[src/rtl/seg7_pkg.sv]
// Shared constants for the seven-segment hex display: segment patterns, FSM
// state encodings and the digit-index width helper.
package seg7_pkg;

    localparam logic [6:0] SEG_BLANK = 7'h7F;

    // Active-low patterns, bit order {g,f,e,d,c,b,a}, indexed by hex digit value
    localparam logic [6:0] SEG_TABLE [0:15] = '{
        7'b1000000, 7'b1111001, 7'b0100100, 7'b0110000,
        7'b0011001, 7'b0010010, 7'b0000010, 7'b1111000,
        7'b0000000, 7'b0011000, 7'b0001000, 7'b0000011,
        7'b1000110, 7'b0100001, 7'b0000110, 7'b0001110
    };

    typedef logic [1:0] state_t;

    localparam logic [1:0] ST_IDLE   = 2'd0;
    localparam logic [1:0] ST_UPDATE = 2'd1;
    localparam logic [1:0] ST_DONE   = 2'd2;

    function automatic int idx_width(input int n);
        return (n <= 1) ? 1 : $clog2(n);
    endfunction

endpackage

[src/rtl/seg7_digit_lut.sv]
// Combinational hex-digit to seven-segment lookup, shared by every digit of
// the update walk.
module seg7_digit_lut
    import seg7_pkg::*;
(
    input  logic [3:0] digit,
    output logic [6:0] segments
);

    assign segments = SEG_TABLE[digit];

endmodule

[src/rtl/seg7_hex_display.sv]
// N-digit hex driver: captures a packed value, decodes it one digit per cycle
// MSD first, then applies blinking and blanking. Optional SEG7_HEX_DISPLAY_LZB_EN.
module seg7_hex_display
    import seg7_pkg::*;
#(
    parameter int NUM_DIGITS = 8,
    parameter int BLINK_DIV  = 25000000
) (
    input  logic                    iCLK,
    input  logic                    iRST,
    input  logic                    iLOAD,
    input  logic [4*NUM_DIGITS-1:0] iVALUE,
    input  logic                    iENABLE,
    input  logic [NUM_DIGITS-1:0]   iBLINK_MASK,
    output logic                    oREADY,
    output logic                    oDONE,
    output logic [7*NUM_DIGITS-1:0] oSEGMENTS
);

    localparam int IDX_W = idx_width(NUM_DIGITS);
    localparam int CNT_W = (BLINK_DIV <= 2) ? 1 : $clog2(BLINK_DIV);
    localparam logic [IDX_W-1:0] IDX_TOP = IDX_W'(NUM_DIGITS - 1);
    localparam logic [CNT_W-1:0] CNT_TOP = CNT_W'(BLINK_DIV - 1);

    state_t                  state;
    logic [IDX_W-1:0]        idx;
    logic [4*NUM_DIGITS-1:0] value_q;
    logic [7*NUM_DIGITS-1:0] seg_q;
    logic [CNT_W-1:0]        blink_cnt;
    logic                    blink_phase;

    logic [3:0] cur_digit;
    logic [6:0] cur_pattern;
    logic [6:0] wr_pattern;
    logic       accept;

    assign oREADY = (state == ST_IDLE) || (state == ST_DONE);
    assign oDONE  = (state == ST_DONE);
    assign accept = iLOAD && oREADY;

    assign cur_digit = value_q[4*idx +: 4];

    seg7_digit_lut u_lut (
        .digit    (cur_digit),
        .segments (cur_pattern)
    );

`ifdef SEG7_HEX_DISPLAY_LZB_EN
    logic seen_nz;

    always_ff @(posedge iCLK) begin
        if (iRST) begin
            seen_nz <= 1'b0;
        end else if (accept) begin
            seen_nz <= 1'b0;
        end else if (state == ST_UPDATE && cur_digit != 4'd0) begin
            seen_nz <= 1'b1;
        end
    end

    // Digit 0 is never blanked so an all-zero value still shows "0"
    assign wr_pattern = (cur_digit == 4'd0 && !seen_nz && idx != '0) ? SEG_BLANK : cur_pattern;
`else
    assign wr_pattern = cur_pattern;
`endif

    always_ff @(posedge iCLK) begin
        if (iRST) begin
            state   <= ST_IDLE;
            idx     <= '0;
            value_q <= '0;
            seg_q   <= {NUM_DIGITS{SEG_BLANK}};
        end else begin
            case (state)
                ST_IDLE, ST_DONE: begin
                    if (iLOAD) begin
                        value_q <= iVALUE;
                        idx     <= IDX_TOP;
                        state   <= ST_UPDATE;
                    end else begin
                        state   <= ST_IDLE;
                    end
                end
                ST_UPDATE: begin
                    seg_q[7*idx +: 7] <= wr_pattern;
                    idx               <= idx - 1'b1;
                    if (idx == '0) begin
                        state <= ST_DONE;
                    end
                end
                default: state <= ST_IDLE;
            endcase
        end
    end

    always_ff @(posedge iCLK) begin
        if (iRST) begin
            blink_cnt   <= '0;
            blink_phase <= 1'b0;
        end else if (blink_cnt == CNT_TOP) begin
            blink_cnt   <= '0;
            blink_phase <= ~blink_phase;
        end else begin
            blink_cnt   <= blink_cnt + 1'b1;
        end
    end

    // Gating is purely combinational so mask/enable changes show up immediately
    always_comb begin
        oSEGMENTS = seg_q;
        for (int k = 0; k < NUM_DIGITS; k++) begin
            if (!iENABLE || (blink_phase && iBLINK_MASK[k])) begin
                oSEGMENTS[7*k +: 7] = SEG_BLANK;
            end
        end
    end

endmodule
[config.mk]
export PLATFORM = ihp-sg13g2
export DESIGN_NAME = seg7_hex_display
export DESIGN_NICKNAME = d
export VERILOG_FILES = /design/src/rtl/seg7_pkg.sv /design/src/rtl/seg7_digit_lut.sv /design/src/rtl/seg7_hex_display.sv
export SDC_FILE = /design/constraint.sdc
export NUM_CORES = 1
export LEC_CHECK = 0
export ABC_AREA = 1
export BUFFER_PORTS_ARGS = -buffer_cell sg13g2_buf_2
export CAP_MARGIN = 20
export CORE_MARGIN = 20
export CORE_UTILIZATION = 50
export DETAILED_ROUTE_END_ITERATION = 6
export PLACE_DENSITY = 0.76
export SLEW_MARGIN = 20
export SYNTH_ARGS = -nofsm -noshare
export SYNTH_HDL_FRONTEND = slang
export SYNTH_SLANG_ARGS = --single-unit
[constraint.sdc]
create_clock -name iCLK -period 1.57 [get_ports iCLK]
set_clock_uncertainty 0.1 [all_clocks]
set_input_delay 0.0785 -clock iCLK [delete_from_list [all_inputs] [get_ports iCLK]]
set_output_delay 0.0785 -clock iCLK [all_outputs]
set_load 0.05 [all_outputs]
; ---- Word level (Yosys, flattened, before mapping)
; Memory sizes are Yosys's and may differ from the RTL's.
; Cells that the tools add are included.
[classes]
n_bitwise = 2
addsub = 3
n_eq_ne = 5
muxes = 16
mul = 1
n_shift = 3
n_reduce_logical = 25
order_cmp = 1
[op_table]
columns = operator, count
row1 = 7-bit two-way mux, 10
row2 = 56-bit bitwise mux, 1
row3 = 7-bit by 34-bit variable shift with 56-bit output (first input constant), 1
row4 = 7-bit by 34-bit variable part select with 56-bit output, 1
row5 = 6-bit negation with 34-bit output, 1
row6 = 32-bit by 6-bit variable part select with 4-bit output, 1
row7 = 25-bit by 1-bit adder with 25-bit output (second input constant), 1
row8 = 25-bit equality test (second input constant), 1
row9 = 1-bit logical OR, 9
row10 = 1-bit logical AND, 8
row11 = 3-bit by 3-bit multiplier with 6-bit output (first input constant), 1
row12 = 3-bit case mux with 2 select lines, 1
row13 = 5-bit greater-or-equal comparator (second input constant), 1
row14 = 4-bit NOT with 5-bit output, 1
row15 = 2-bit != test (second input constant), 2
row16 = 2-bit case mux with 2 select lines, 1
row17 = 2-bit AND reduction, 2
row18 = 2-bit OR reduction, 2
row19 = 3-bit zero test, 1
row20 = 3-bit two-way mux, 1
row21 = 3-bit by 1-bit subtractor with 3-bit output (second input constant), 1
row22 = 2-bit by 1-bit equality test with 1-bit output (second input constant), 1
row23 = 2-bit equality test (second input constant), 1
row24 = 2-bit zero test, 1
row25 = other kinds (5), 5
[totals]
mem_bits_ro = 112
wordCells = 63
ff_bits = 119
inputBits = 44
mem_count = 1
[memory_table]
columns = memory, depth, width, read_ports, rd_ports_with_merged_regs, write_ports, line_no
row1 = (name not given), 16, 7, 1, 0, 0, seg7_digit_lut.sv:10  ; assign segments = SEG_TABLE[digit];

; ---- Logic depth before layout (Yosys ltp)
; Gate-level depths: netlist of run 1.
[depth]
ltp_word = 7
mapped_depth = 14
depth_no_buf = 13

; ---- By module
; Synthesis of run 1 repeated with hierarchy kept, for this count alone.
[hier_totals]
hier_cells = 706
hier_area_um2 = 10610.4
[modules_own_cells]
columns = module, area_per_inst_um2, cells_each, n_inst, seq_area_each_um2
row1 = seg7_hex_display, 10309.2, 669, 1, 5829.7
row2 = seg7_digit_lut, 301.2, 37, 1, 0.0

; ---- Worst setup path after synthesis of run 1
; Ideal clock, no wire load.
[synth_path]
kind = register to register
startpoint = reg blink_cnt[0]
endpoint = reg blink_cnt[22]
required_time_ns = 1.351
stages_incl_launch_ff = 11
n_path_buf = 0
arrival_time_ns = 1.355
setup_time_ns = 0.119
path_slack_ns = -0.005
path_cell_list = dfrbpq_1 -> nand3_1 -> nor3_2 -> nand4_1 -> nor3_2 -> nand4_1 -> nor3_2 -> nand3_1 -> nand2_1 -> nand2_1 -> nor2_2
[synth_via]
elab_chain_cells = 2
elab_cells_between_ends = 3
[synth_rtl]
columns = element, line_no
row1 = start: declaration, seg7_hex_display.sv:29  ; logic [CNT_W-1:0] blink_cnt;
row2 = start signal: assignment, seg7_hex_display.sv:104  ; blink_cnt <= blink_cnt + 1'b1;
row3 = branches (longest 2 deep; another with 25-bit by 1-bit adder with 25-bit output), n/a
; Parallel ways; which one is timed is not known.
; A chain may end at the register's enable or synchronous reset.

; ---- Worst setup path after layout of run 1
[layout_path]
startpoint = reg idx[1]
endpoint = reg seg_q[49]
[layout_via]
elab_chain_cells = 7
elab_cells_between_ends = 10
[layout_rtl]
columns = element, line_no
row1 = start: declaration, seg7_hex_display.sv:26  ; logic [IDX_W-1:0] idx;
row2 = start signal: assignment, seg7_hex_display.sv:86  ; idx <= idx - 1'b1;
row3 = branches (longest 6 deep; another with 6-bit negation with 34-bit output), n/a
row4 = 56-bit bitwise mux *, seg7_hex_display.sv:85  ; seg_q[7*idx +: 7] <= wr_pattern;
row5 = end signal: assignment, seg7_hex_display.sv:72  ; seg_q <= {NUM_DIGITS{SEG_BLANK}};
row6 = end signal: indexed assignment, seg7_hex_display.sv:85
row7 = end: declaration, seg7_hex_display.sv:28  ; logic [7*NUM_DIGITS-1:0] seg_q;
; Mark *: on every way between the ends. The select of a mux whose other input is x is not followed.

==> results of run 1 <==
## final cells by class
| cell class | count | share of cell area [%] |
|---|---|---|
| Timing Repair Buffer | 243 | 16.1 |
| Clock buffer | 49 | 9.65 |
| Tie cell | 119 | 5.54 |
| Sequential cell | 119 | 37.5 |
| Multi-Input combinational cell | 426 | 26.4 |
| Clock inverter | 9 | 0.314 |
| Inverter | 123 | 4.48 |
## stage by stage
step	cell area (sq um)	util [%]	hold slack, ns
2_1_floorplan	11400	-	0.118
3_3_place_gp	12800	63.4	0.178
3_5_place_dp	12800	63.4	0.179
4_1_cts	15000	74.2	0.173
5_1_grt	15600	77.1	0.182
6_report	15600	77.1	0.189
## cells in the mapped netlist (all sizes together)
master / number
nor2: 45
a221oi: 2
nand4: 10
inv: 123
nor3: 26
nand2b: 30
buf: 32
tiehi: 1
and3: 2
o21ai: 96
dfrbpq: 119
nor4: 3
and2: 3
a21oi: 111
nand3: 10
a22oi: 8
xnor2: 1
nor2b: 1
nand2: 78
## registers in the layout, indices dropped and copies added, names as in the netlist
name	flops
state	2
blink_cnt	25
value_q	32
idx	3
seg_q	56
blink_phase	1
## worst paths after layout
kind / end / slack [ns] / cells past startpoint
worst max-delay path: seg_q[49] / -0.08 / 14
worst min-delay path: value_q[17] / 0.19 / 2
worst max register to register: seg_q[49] / -0.08 / 14
worst min register to register: value_q[17] / 0.19 / 2
## critical path: stages (launching register included)
cell      delay (ns)
dfrbpq_2        0.21
inv_4           0.04
nor2_2          0.08
inv_1           0.08
nor2_1          0.11
nor4_2          0.07
a21oi_2         0.13
nand2_2         0.09
buf_1           0.09
nand2_2         0.04
nand2_2         0.04
o21ai_1         0.18
buf_8           0.15
a21oi_2         0.06
o21ai_1         0.05
## layer usage
layer   vias up  GRT usage [%]  share of wire (%)
Metal1     3042              -                  -
Metal2     2521           23.1                 55
Metal3      173           13.4                 41
Metal4        0          0.119                4.3
Metal5        -              0                  0
## power groups by stage
| stage | registers [mW] | logic [mW] | clock network, mW |
|---|---|---|---|
| after floorplan | 4.14 | 0.491 | 0 |
| after global placement | 4.15 | 0.880 | 0 |
| after detailed placement | 4.16 | 0.894 | 0 |
| after CTS | 4.13 | 0.986 | 4.22 |
| after global routing | 4.14 | 1.26 | 4.40 |
| final | 4.13 | 1.16 | 4.21 |
## repair_timing
action | in CTS | in global routing
setup endpoints to repair | 40 | 88
endpoints found under the hold margin | 50 | 0
setup buffers | 1 | 21
pin swaps | 7 | 26
hold buffers | 36 | 0
gates resized for setup | 9 | 92
## cell families (layout without fill, tap and decap cells)
group / count (synthesis) / after routing / synth area share [%]
AND/OR/NAND/NOR: 208 / 208 / 16.7
AO/OA/AOI/OAI: 217 / 217 / 19.0
flip-flops: 119 / 119 / 55.5
buffers and inverters: 155 / 424 / 8.64
other: 1 / 119 / 0.0691
XOR/XNOR: 1 / 1 / 0.138
==> impl_metrics.env, run 1 <==
export IMPL_crit_path_end_kind="flip-flop"
export IMPL_worst_ep_arrival_time_ns=1.77
export IMPL_wl_microns=23900
export IMPL_synthesis_instances=701
export IMPL_post_drt_wl_per_cell_microns=21.9
export IMPL_metal3_wirelength_microns=9800
export IMPL_ioPinCount=102
export IMPL_layout_common_cells="122 x inv_1, 119 x tiehi, 114 x dfrbpq_1, 114 x buf_2, 96 x o21ai_1"
export IMPL_critical_path_required_ns=1.70
export IMPL_drc_errors=0
export IMPL_row_count=37
export IMPL_hp_start="value_q[17]"
export IMPL_hp_class="reg -> reg"
export IMPL_critPathLaunchType="flip-flop"
export IMPL_regArea_sq_um=5840
export IMPL_portBuffers=101
export IMPL_dp_hpwl_microns=16400
export IMPL_nets=1125
export IMPL_core_sq_um=20200
export IMPL_area_growth_pct=48.4
export IMPL_wl_metal2_microns=13000
export IMPL_yosys_warnings=1
export IMPL_p_leak_nw=428
export IMPL_die_h_microns=185
export IMPL_violations="fanout limit, setup timing"
export IMPL_antenna_found_initial=0
export IMPL_worst_pin_slew_ns=0.298
export IMPL_power_share_switching_pct=20.2
export IMPL_final_hold_viol_count=0
export IMPL_grt_max_degree=17
export IMPL_rsz0062_at_grt="yes"
export IMPL_fin_ws_ns=-0.0794
export IMPL_numCtsBuffers=49
export IMPL_critPathLaunch="idx[1]"
export IMPL_finalSetupViolations=38
export IMPL_tap_cells=0
export IMPL_total_power_mw=9.51
export IMPL_drtAntennaViolNets=0
export IMPL_dp_cells=974
export IMPL_routabilityCongestion=0.528
export IMPL_r2r_start="idx[1]"
export IMPL_wl_metal4_microns=1020
export IMPL_die_width_microns=185
export IMPL_crit_fanout=8
export IMPL_syn_area_per_cell_sq_um=15.0
export IMPL_die_area_sq_um=34200
export IMPL_first_global_vias=5465
export IMPL_tns_ns=-1.52
export IMPL_gr_total_overflow=0
export IMPL_drtIter0Drc=289
export IMPL_crit_type="reg -> reg"
export IMPL_synth_largest_area_cell="dfrbpq_1"
export IMPL_clk_pin_slew_worst_paths_ns=0.02
export IMPL_power_internal_mw=7.59
export IMPL_vias=5736
export IMPL_post_route_period_util_pct=105
export IMPL_period_minus_slack_ns=1.65
export IMPL_ys_types=24
export IMPL_cts_tree="done"
export IMPL_dr_pass1_iters=4
export IMPL_status="complete, but fails checks"
export IMPL_diodes=0
export IMPL_drv_fanout=1
export IMPL_cellPowerDensity_nw_per_um2=610
export IMPL_ys_top_cells_by_area="dfrbpq_1 56%, a21oi_1 9.6%, o21ai_1 8.3%"
export IMPL_cts_buffer_depth=3
export IMPL_max_slew_margin_rel_pct=88.1
export IMPL_maxSlewViolCount=0
export IMPL_vias_per_cell=5.27
export IMPL_peakVddDrop_mv=8.26
export IMPL_start_util_pct=52.0
export IMPL_combPwrFrac_pct=12.2
export IMPL_multiInputGateArea_sq_um=4120
export IMPL_p_seq_share_pct=43.5
export IMPL_grt_pass1_wl_microns=35100
export IMPL_grtUsageTotal_pct=8.86
export IMPL_pwr_share_clk_pct=44.3
export IMPL_final_cells=1088
export IMPL_cts_root_buffer="buf_8"
export IMPL_cap_viol_max_count=0
export IMPL_fmax_ghz=0.606
export IMPL_power_net_switching_mw=1.92
export IMPL_pre_cts_slack_ns=-0.188
export IMPL_yosysTopAreaCellShare_pct=55.5
export IMPL_h_tree_depth=5
export IMPL_synth_area_sq_um=10500
export IMPL_final_common_cell="inv_1"
export IMPL_clock_sinks=119
export IMPL_clk_latency_ns=0.36
export IMPL_layout_drive_gt1_share_pct=25.1
export IMPL_ys_seq_area_share_pct=55.5
export IMPL_num_fill_cells=793
export IMPL_synth_seq_cells=119
Power figures use the tool's default switching activity.
==> run 2, diff against run 1 <==
--- a/config.mk
+++ b/config.mk
@@ -16,3 +16,4 @@
 export SYNTH_ARGS = -nofsm -noshare
 export SYNTH_HDL_FRONTEND = slang
 export SYNTH_SLANG_ARGS = --single-unit
+export TNS_END_PERCENT = 50
==> constraint.sdc (replaced) <==
create_clock -name iCLK -period 1.45 [get_ports iCLK]
set_clock_uncertainty 0.1 [all_clocks]
set_input_delay 0.0725 -clock iCLK [delete_from_list [all_inputs] [get_ports iCLK]]
set_output_delay 0.0725 -clock iCLK [all_outputs]
set_load 0.05 [all_outputs]
==> run 2 against run 1 <==
The run still ends with fanout limit, setup timing unresolved. Global-route usage is 0.19 points higher. Combinational power up 11%. Core utilization increased by 0.74 points. Fmax fell by 2.2%. Die area did not move.
==> impl_metrics.env, run 2 (synthesis results as in run 1) <==
export IMPL_worst_pin_slew_ns=0.262
export IMPL_die_h_microns=185
export IMPL_dp_hpwl_microns=15700
export IMPL_die_area_sq_um=34200
export IMPL_critical_path_required_ns=1.58
export IMPL_cellPowerDensity_nw_per_um2=660
export IMPL_layout_drive_gt1_share_pct=25.1
export IMPL_layout_common_cells="119 x tiehi, 117 x inv_1, 116 x buf_2, 114 x dfrbpq_1"
export IMPL_fmax_ghz=0.593
export IMPL_diodes=0
export IMPL_routabilityCongestion=0.527
export IMPL_hp_class="in -> reg"
export IMPL_whs_path_depth=4
export IMPL_placed_area_sq_um=12900
export IMPL_area_growth_pct=49.8
export IMPL_max_slew_margin_rel_pct=89.5
export IMPL_numCtsBuffers=49
export IMPL_gr_total_overflow=0
export IMPL_ioPinCount=102
export IMPL_cap_viol_max_count=0
export IMPL_hp_start="iLOAD"
export IMPL_final_common_cell="tiehi"
export IMPL_rr_worst_depth=13
export IMPL_peakVddDrop_mv=12.4
export IMPL_post_route_period_util_pct=116
export IMPL_drc_errors=0
export IMPL_grt_max_degree=17
export IMPL_reg_largest_list="seg_q x56, value_q x32, blink_cnt x25"
export IMPL_holdWs_ns=0.0433
export IMPL_violations="fanout limit, setup timing"
export IMPL_clk_latency_ns=0.36
export IMPL_maxSlewViolCount=0
export IMPL_largest_register_ff_count=56
export IMPL_critPathLaunchType="flip-flop"
export IMPL_cts_tree="done"
export IMPL_cts_root_buffer="buf_8"
export IMPL_nets=1143
export IMPL_finalSetupViolations=68
export IMPL_crit_path_end_kind="flip-flop"
export IMPL_p_leak_nw=419
export IMPL_pwr_share_clk_pct=44.4
export IMPL_grt_pass1_wl_microns=35800
export IMPL_drv_fanout=1
export IMPL_wl_microns=24900
export IMPL_core_sq_um=20200
export IMPL_dr_pass1_iters=5
export IMPL_vias_per_cell=5.32
export IMPL_hold_path_end="value_q[25]"
export IMPL_vias=5879
export IMPL_p_seq_share_pct=43.2
export IMPL_fin_area_sq_um=15700
export IMPL_r2r_slack_ns=-0.24
export IMPL_period_minus_slack_ns=1.69
export IMPL_grtUsageTotal_pct=9.05
export IMPL_worst_ep_arrival_time_ns=1.82
export IMPL_cts_buffer_depth=3
export IMPL_crit_fanout=8
export IMPL_post_drt_wl_per_cell_microns=22.5
export IMPL_drtIter0Drc=267
export IMPL_power_share_switching_pct=20.6
export IMPL_clk_pin_slew_worst_paths_ns=0.03
export IMPL_portBuffers=101
export IMPL_combPwrFrac_pct=12.4
export IMPL_status="complete, but fails checks"
export IMPL_r2r_start="idx[1]"
export IMPL_clock_sinks=119
export IMPL_worstReg2RegEnd="seg_q[55]"
export IMPL_first_global_vias=5609
export IMPL_drtAntennaViolNets=0
export IMPL_antenna_found_initial=0
export IMPL_final_util_pct=77.8
export IMPL_final_hold_viol_count=0
export IMPL_row_count=37
export IMPL_largest_register="seg_q"
export IMPL_rsz0062_at_grt="yes"
export IMPL_start_util_pct=52.0
export IMPL_crit_type="reg -> reg"
export IMPL_power_net_switching_mw=2.14
export IMPL_h_tree_depth=5
export IMPL_tap_cells=0
export IMPL_power_internal_mw=8.24
export IMPL_fin_ws_ns=-0.236
export IMPL_die_width_microns=185
[run 2: cell types whose count changed in the layout (fill, tap and decap cells not counted), sizes merged]
| cell | before | now |
|---|---|---|
| buf | 256 | 276 |
| dlygate4sd3 | 36 | 34 |
[run 2: worst max path at each step]
stage	from	to	cells after the start
floorplan	blink_cnt[2]	blink_cnt[22]	10
global placement	idx[1]	seg_q[21]	13
detailed placement	idx[1]	seg_q[49]	13
CTS	idx[1]	seg_q[36]	13
global route	idx[1]	seg_q[55]	13
finish	idx[1]	seg_q[55]	13
[run 2: final cells by class]
class,instances,area (sq um)
clock inverters,9,49.0
flip-flops and latches,119,5840
inverters,123,715
repair buffers,261,2650
tie cells,119,864
clock buffers,49,1500
multi-input cells,426,4110
fillers,795,4480
[run 2: what timing repair did]
action	4_1_cts	5_1_grt
hold buffers	34	0
endpoints found under the setup margin	76	100
resized for setup	24	79
hold endpoints to repair	39	0
pin swaps	7	29
setup buffers	14	21
[run 2: critical path, stage by stage (launching register included)]
cell and delay [ns]:
dfrbpq_2 0.21, inv_4 0.04, nor2_2 0.13, buf_8 0.12
a22oi_1 0.06, inv_1 0.07, nor3_2 0.05, a21oi_2 0.11
buf_1 0.11, nand3_1 0.13, o21ai_1 0.17, buf_8 0.14
a21oi_1 0.08, o21ai_1 0.05
[run 2: through the flow]
step / setup WS [ns] / total power [mW] / TNS (ns) / cells
after floorplan: -0.124 / 5.02 / -0.638 / 819
after global placement: -0.0815 / 5.47 / -2.56 / 979
after detailed placement: -0.113 / 5.48 / -3.62 / 979
after CTS: -0.0502 / 10.2 / -1.26 / 1085
after global routing: -0.304 / 10.7 / -16.72 / 1106
final: -0.236 / 10.4 / -9.59 / 1106
[run 2: power groups by stage]
stage	combinational, mW	clock (mW)	sequential [mW]
floorplan	0.541	0	4.48
global placement	0.979	0	4.49
detailed placement	0.984	0	4.50
CTS	1.09	4.60	4.47
global route	1.39	4.79	4.49
finish	1.29	4.61	4.48
[run 2: metal layers]
| layer | GRT usage, % | routed length (microns) | vias to the layer above |
|---|---|---|---|
| Metal5 | 0 | 4 | - |
| Metal4 | 0 | 1190 | 2 |
| Metal3 | 13.6 | 10200 | 181 |
| Metal2 | 23.8 | 13500 | 2620 |
| Metal1 | - | - | 3076 |
==> run 3, diff against run 2 <==
--- a/config.mk
+++ b/config.mk
@@ -5,13 +5,12 @@
 export SDC_FILE = /design/constraint.sdc
 export NUM_CORES = 1
 export LEC_CHECK = 0
-export ABC_AREA = 1
 export BUFFER_PORTS_ARGS = -buffer_cell sg13g2_buf_2
 export CAP_MARGIN = 20
 export CORE_MARGIN = 20
 export CORE_UTILIZATION = 50
 export DETAILED_ROUTE_END_ITERATION = 6
-export PLACE_DENSITY = 0.76
+export PLACE_DENSITY = 0.75
 export SLEW_MARGIN = 20
 export SYNTH_ARGS = -nofsm -noshare
 export SYNTH_HDL_FRONTEND = slang
==> run 3 against run 2 <==
The run still ends with fanout limit, setup timing unresolved. Area after synthesis up 6.0%. Core utilization fell by 3.6 points. First-iteration DRC count rose by 9.7%. Routed wire length shrank 0.45%. Critical path depth is 3 lower. Register-to-register slack worse by 0.05 ns. Clock power shrank 0.9%. Final cell count down 3.2%. Design area grew 0.89%. Non-clock buffer count decreased by 1. Critical path type unchanged. Largest power group unchanged. Highest routed layer unchanged.
==> impl_metrics.env, run 3 <==
export IMPL_status="complete, but fails checks"
export IMPL_violations="fanout limit, setup timing"
export IMPL_hp_class="in -> reg"
export IMPL_holdWs_ns=0.156
export IMPL_synth_area_sq_um=11100
export IMPL_die_h_microns=189
export IMPL_antenna_found_initial=0
export IMPL_first_global_vias=6030
export IMPL_yosysTopAreaCellShare_pct=52.4
export IMPL_rr_worst_depth=10
export IMPL_critical_path_required_ns=1.58
export IMPL_worst_ep_arrival_time_ns=1.87
export IMPL_cp_slowest_cell="a221oi_1"
export IMPL_layout_common_cells="119 x tiehi, 114 x buf_2, 113 x dfrbpq_1, 97 x nor2_1, 95 x buf_1"
export IMPL_layout_drive_gt1_share_pct=21.5
export IMPL_routabilityCongestion=0.555
export IMPL_synth_seq_cells=119
export IMPL_reg_largest_list="seg_q x56, value_q x32, blink_cnt x25"
export IMPL_cellPowerDensity_nw_per_um2=653
export IMPL_diodes=0
export IMPL_drc_errors=0
export IMPL_ys_top_cells_by_area="dfrbpq_1 52%, nor2_1 6.5%, a21oi_1 5.7%"
export IMPL_clock_sinks=119
export IMPL_multiInputGateArea_sq_um=4940
export IMPL_critPathTopFamily="buffers and inverters"
export IMPL_critPathLaunchType="flip-flop"
export IMPL_maxSlewViolCount=0
export IMPL_finalSetupViolations=57
export IMPL_worst_pin_slew_ns=0.366
export IMPL_wl_microns=24800
export IMPL_peakVddDrop_mv=25.7
export IMPL_ys_types=32
export IMPL_final_hold_viol_count=0
export IMPL_total_power_mw=10.4
export IMPL_rsz0062_at_grt="yes"
export IMPL_area_growth_pct=42.6
export IMPL_cts_tree="done"
export IMPL_gr_total_overflow=0
export IMPL_portBuffers=101
export IMPL_drv_fanout=1
export IMPL_cts_root_buffer="buf_8"
export IMPL_dr_pass1_iters=5
export IMPL_post_route_period_util_pct=120
export IMPL_syn_area_per_cell_sq_um=16.4
export IMPL_synthesis_instances=680
export IMPL_clk_pin_slew_worst_paths_ns=0.02
export IMPL_regArea_sq_um=5840
export IMPL_largest_register_ff_count=56
export IMPL_ys_seq_area_share_pct=52.4
export IMPL_grt_max_degree=17
export IMPL_crit_fanout=8
export IMPL_period_minus_slack_ns=1.73
export IMPL_ys_top_cells_by_count="119 x dfrbpq_1, 99 x nor2_1, 83 x nand2_1"
export IMPL_r2r_slack_ns=-0.28
export IMPL_crit_path_max_incr_delay_ns=0.23
export IMPL_dp_hpwl_microns=17700
export IMPL_dp_cells=959
export IMPL_max_slew_margin_rel_pct=85.4
export IMPL_ioPinCount=102
export IMPL_whs_path_depth=4
export IMPL_hold_path_end="value_q[3]"
export IMPL_hp_start="iVALUE[3]"
export IMPL_cp_num_buf_inv=4
export IMPL_largest_register="seg_q"
export IMPL_cap_viol_max_count=0
export IMPL_drtAntennaViolNets=0
export IMPL_vias_per_cell=5.50
export IMPL_ys_flop_type="dfrbpq_1"
export IMPL_worstReg2RegEnd="seg_q[14]"
export IMPL_grt_pass1_wl_microns=38800
export IMPL_vias=5888
export IMPL_row_count=38
export IMPL_core_sq_um=21400
export IMPL_final_common_cell="tiehi"
export IMPL_die_width_microns=189
export IMPL_h_tree_depth=5
export IMPL_cts_buffer_depth=3
export IMPL_final_cells=1071
export IMPL_die_area_sq_um=35800
export IMPL_num_fill_cells=916
export IMPL_numCtsBuffers=49
export IMPL_synth_most_common_cell="dfrbpq_1"
export IMPL_grtUsageTotal_pct=9.23
export IMPL_fin_ws_ns=-0.284
export IMPL_path_cells="buf_8 -> mux2_1 -> or2_1 -> mux2_1 -> a221oi_1 -> buf_2 -> buf_1 -> a221oi_1 -> buf_8 -> a22oi_1"
export IMPL_r2r_start="idx[0]"
export IMPL_tap_cells=0
export IMPL_drtIter0Drc=293
export IMPL_pre_cts_slack_ns=-0.187
export IMPL_fmax_ghz=0.577
export IMPL_p_leak_nw=471
export IMPL_yosys_warnings=1
export IMPL_clk_latency_ns=0.37
export IMPL_crit_path_end_kind="flip-flop"
export IMPL_post_drt_wl_per_cell_microns=23.1
export IMPL_start_util_pct=52.1
export IMPL_synth_largest_area_cell="dfrbpq_1"
export IMPL_crit_type="reg -> reg"
export IMPL_nets=1108
## run 3: report_power, final
part,total (mW),internal [mW],switching [mW]
registers,4.47,4.41,0.0602
logic,1.32,0.595,0.721
clock network,4.57,3.28,1.29
total,10.4,8.28,2.07
## run 3: worst register-to-register path: cells and delay by family (launching register included)
| kind | cells | stage delay, ns |
|---|---|---|
| muxes | 2 | 0.32 |
| buffers and inverters | 4 | 0.45 |
| AOI/OAI and AO/OA | 3 | 0.41 |
| DFF | 1 | 0.22 |
| and+or+nand+nor | 1 | 0.11 |
## run 3: repair_timing
action                                  CTS  global route
hold buffers                             34             0
endpoints found under the setup margin  103           109
resized for setup                        34            19
hold endpoints to repair                 45             0
gates cloned                              0             0
pin swaps                                24            30
setup buffers                            10            12
## run 3: how the worst max path moves through the flow
stage	to	depth (start not counted)	startpoint	slack (ns)
finish	seg_q[14]	10	idx[0]	-0.28
global route	seg_q[19]	10	idx[0]	-0.33
CTS	seg_q[33]	10	idx[0]	-0.14
detailed placement	seg_q[20]	11	idx[1]	-0.19
global placement	seg_q[7]	9	idx[1]	-0.12
floorplan	seg_q[54]	10	idx[0]	-0.08
## run 3: per-layer routing
| layer | up-vias | GRT usage [%] | routed length, microns |
|---|---|---|---|
| Metal5 | - | 0 | 7 |
| Metal4 | 2 | 0 | 807 |
| Metal3 | 151 | 14.0 | 10500 |
| Metal2 | 2705 | 24.0 | 13500 |
| Metal1 | 3030 | - | - |
## run 3: area by class of cell
type	count	share of cell area, %
clock inverter	9	0.309
multi-input combinational	504	31.2
inverter	11	0.377
sequential	119	36.8
timing repair buffer	260	16.4
tie	119	5.44
clock buffer	49	9.48
## run 3: logic make-up (layout without fill, tap and decap cells)
logic type      after synthesis  in the layout  synth area share, %
buf+inv                      56            329                 5.07
flops                       119            119                 52.4
simple gates                332            332                 24.9
other cells                   1            119               0.0652
compound gates              133            133                 11.7
xor+xnor                     25             25                 3.26
mux                          14             14                 2.64
## run 3: metrics by stage
stage                     cell area [sq um]  setup TNS (ns)  util, %
after floorplan                       12000           -2.52        -
after global placement                13300           -5.53     62.3
after detailed placement              13300           -9.21     62.3
after CTS                             15700           -5.98     73.4
after global routing                  15900          -14.94     74.2
final                                 15900          -11.33     74.2
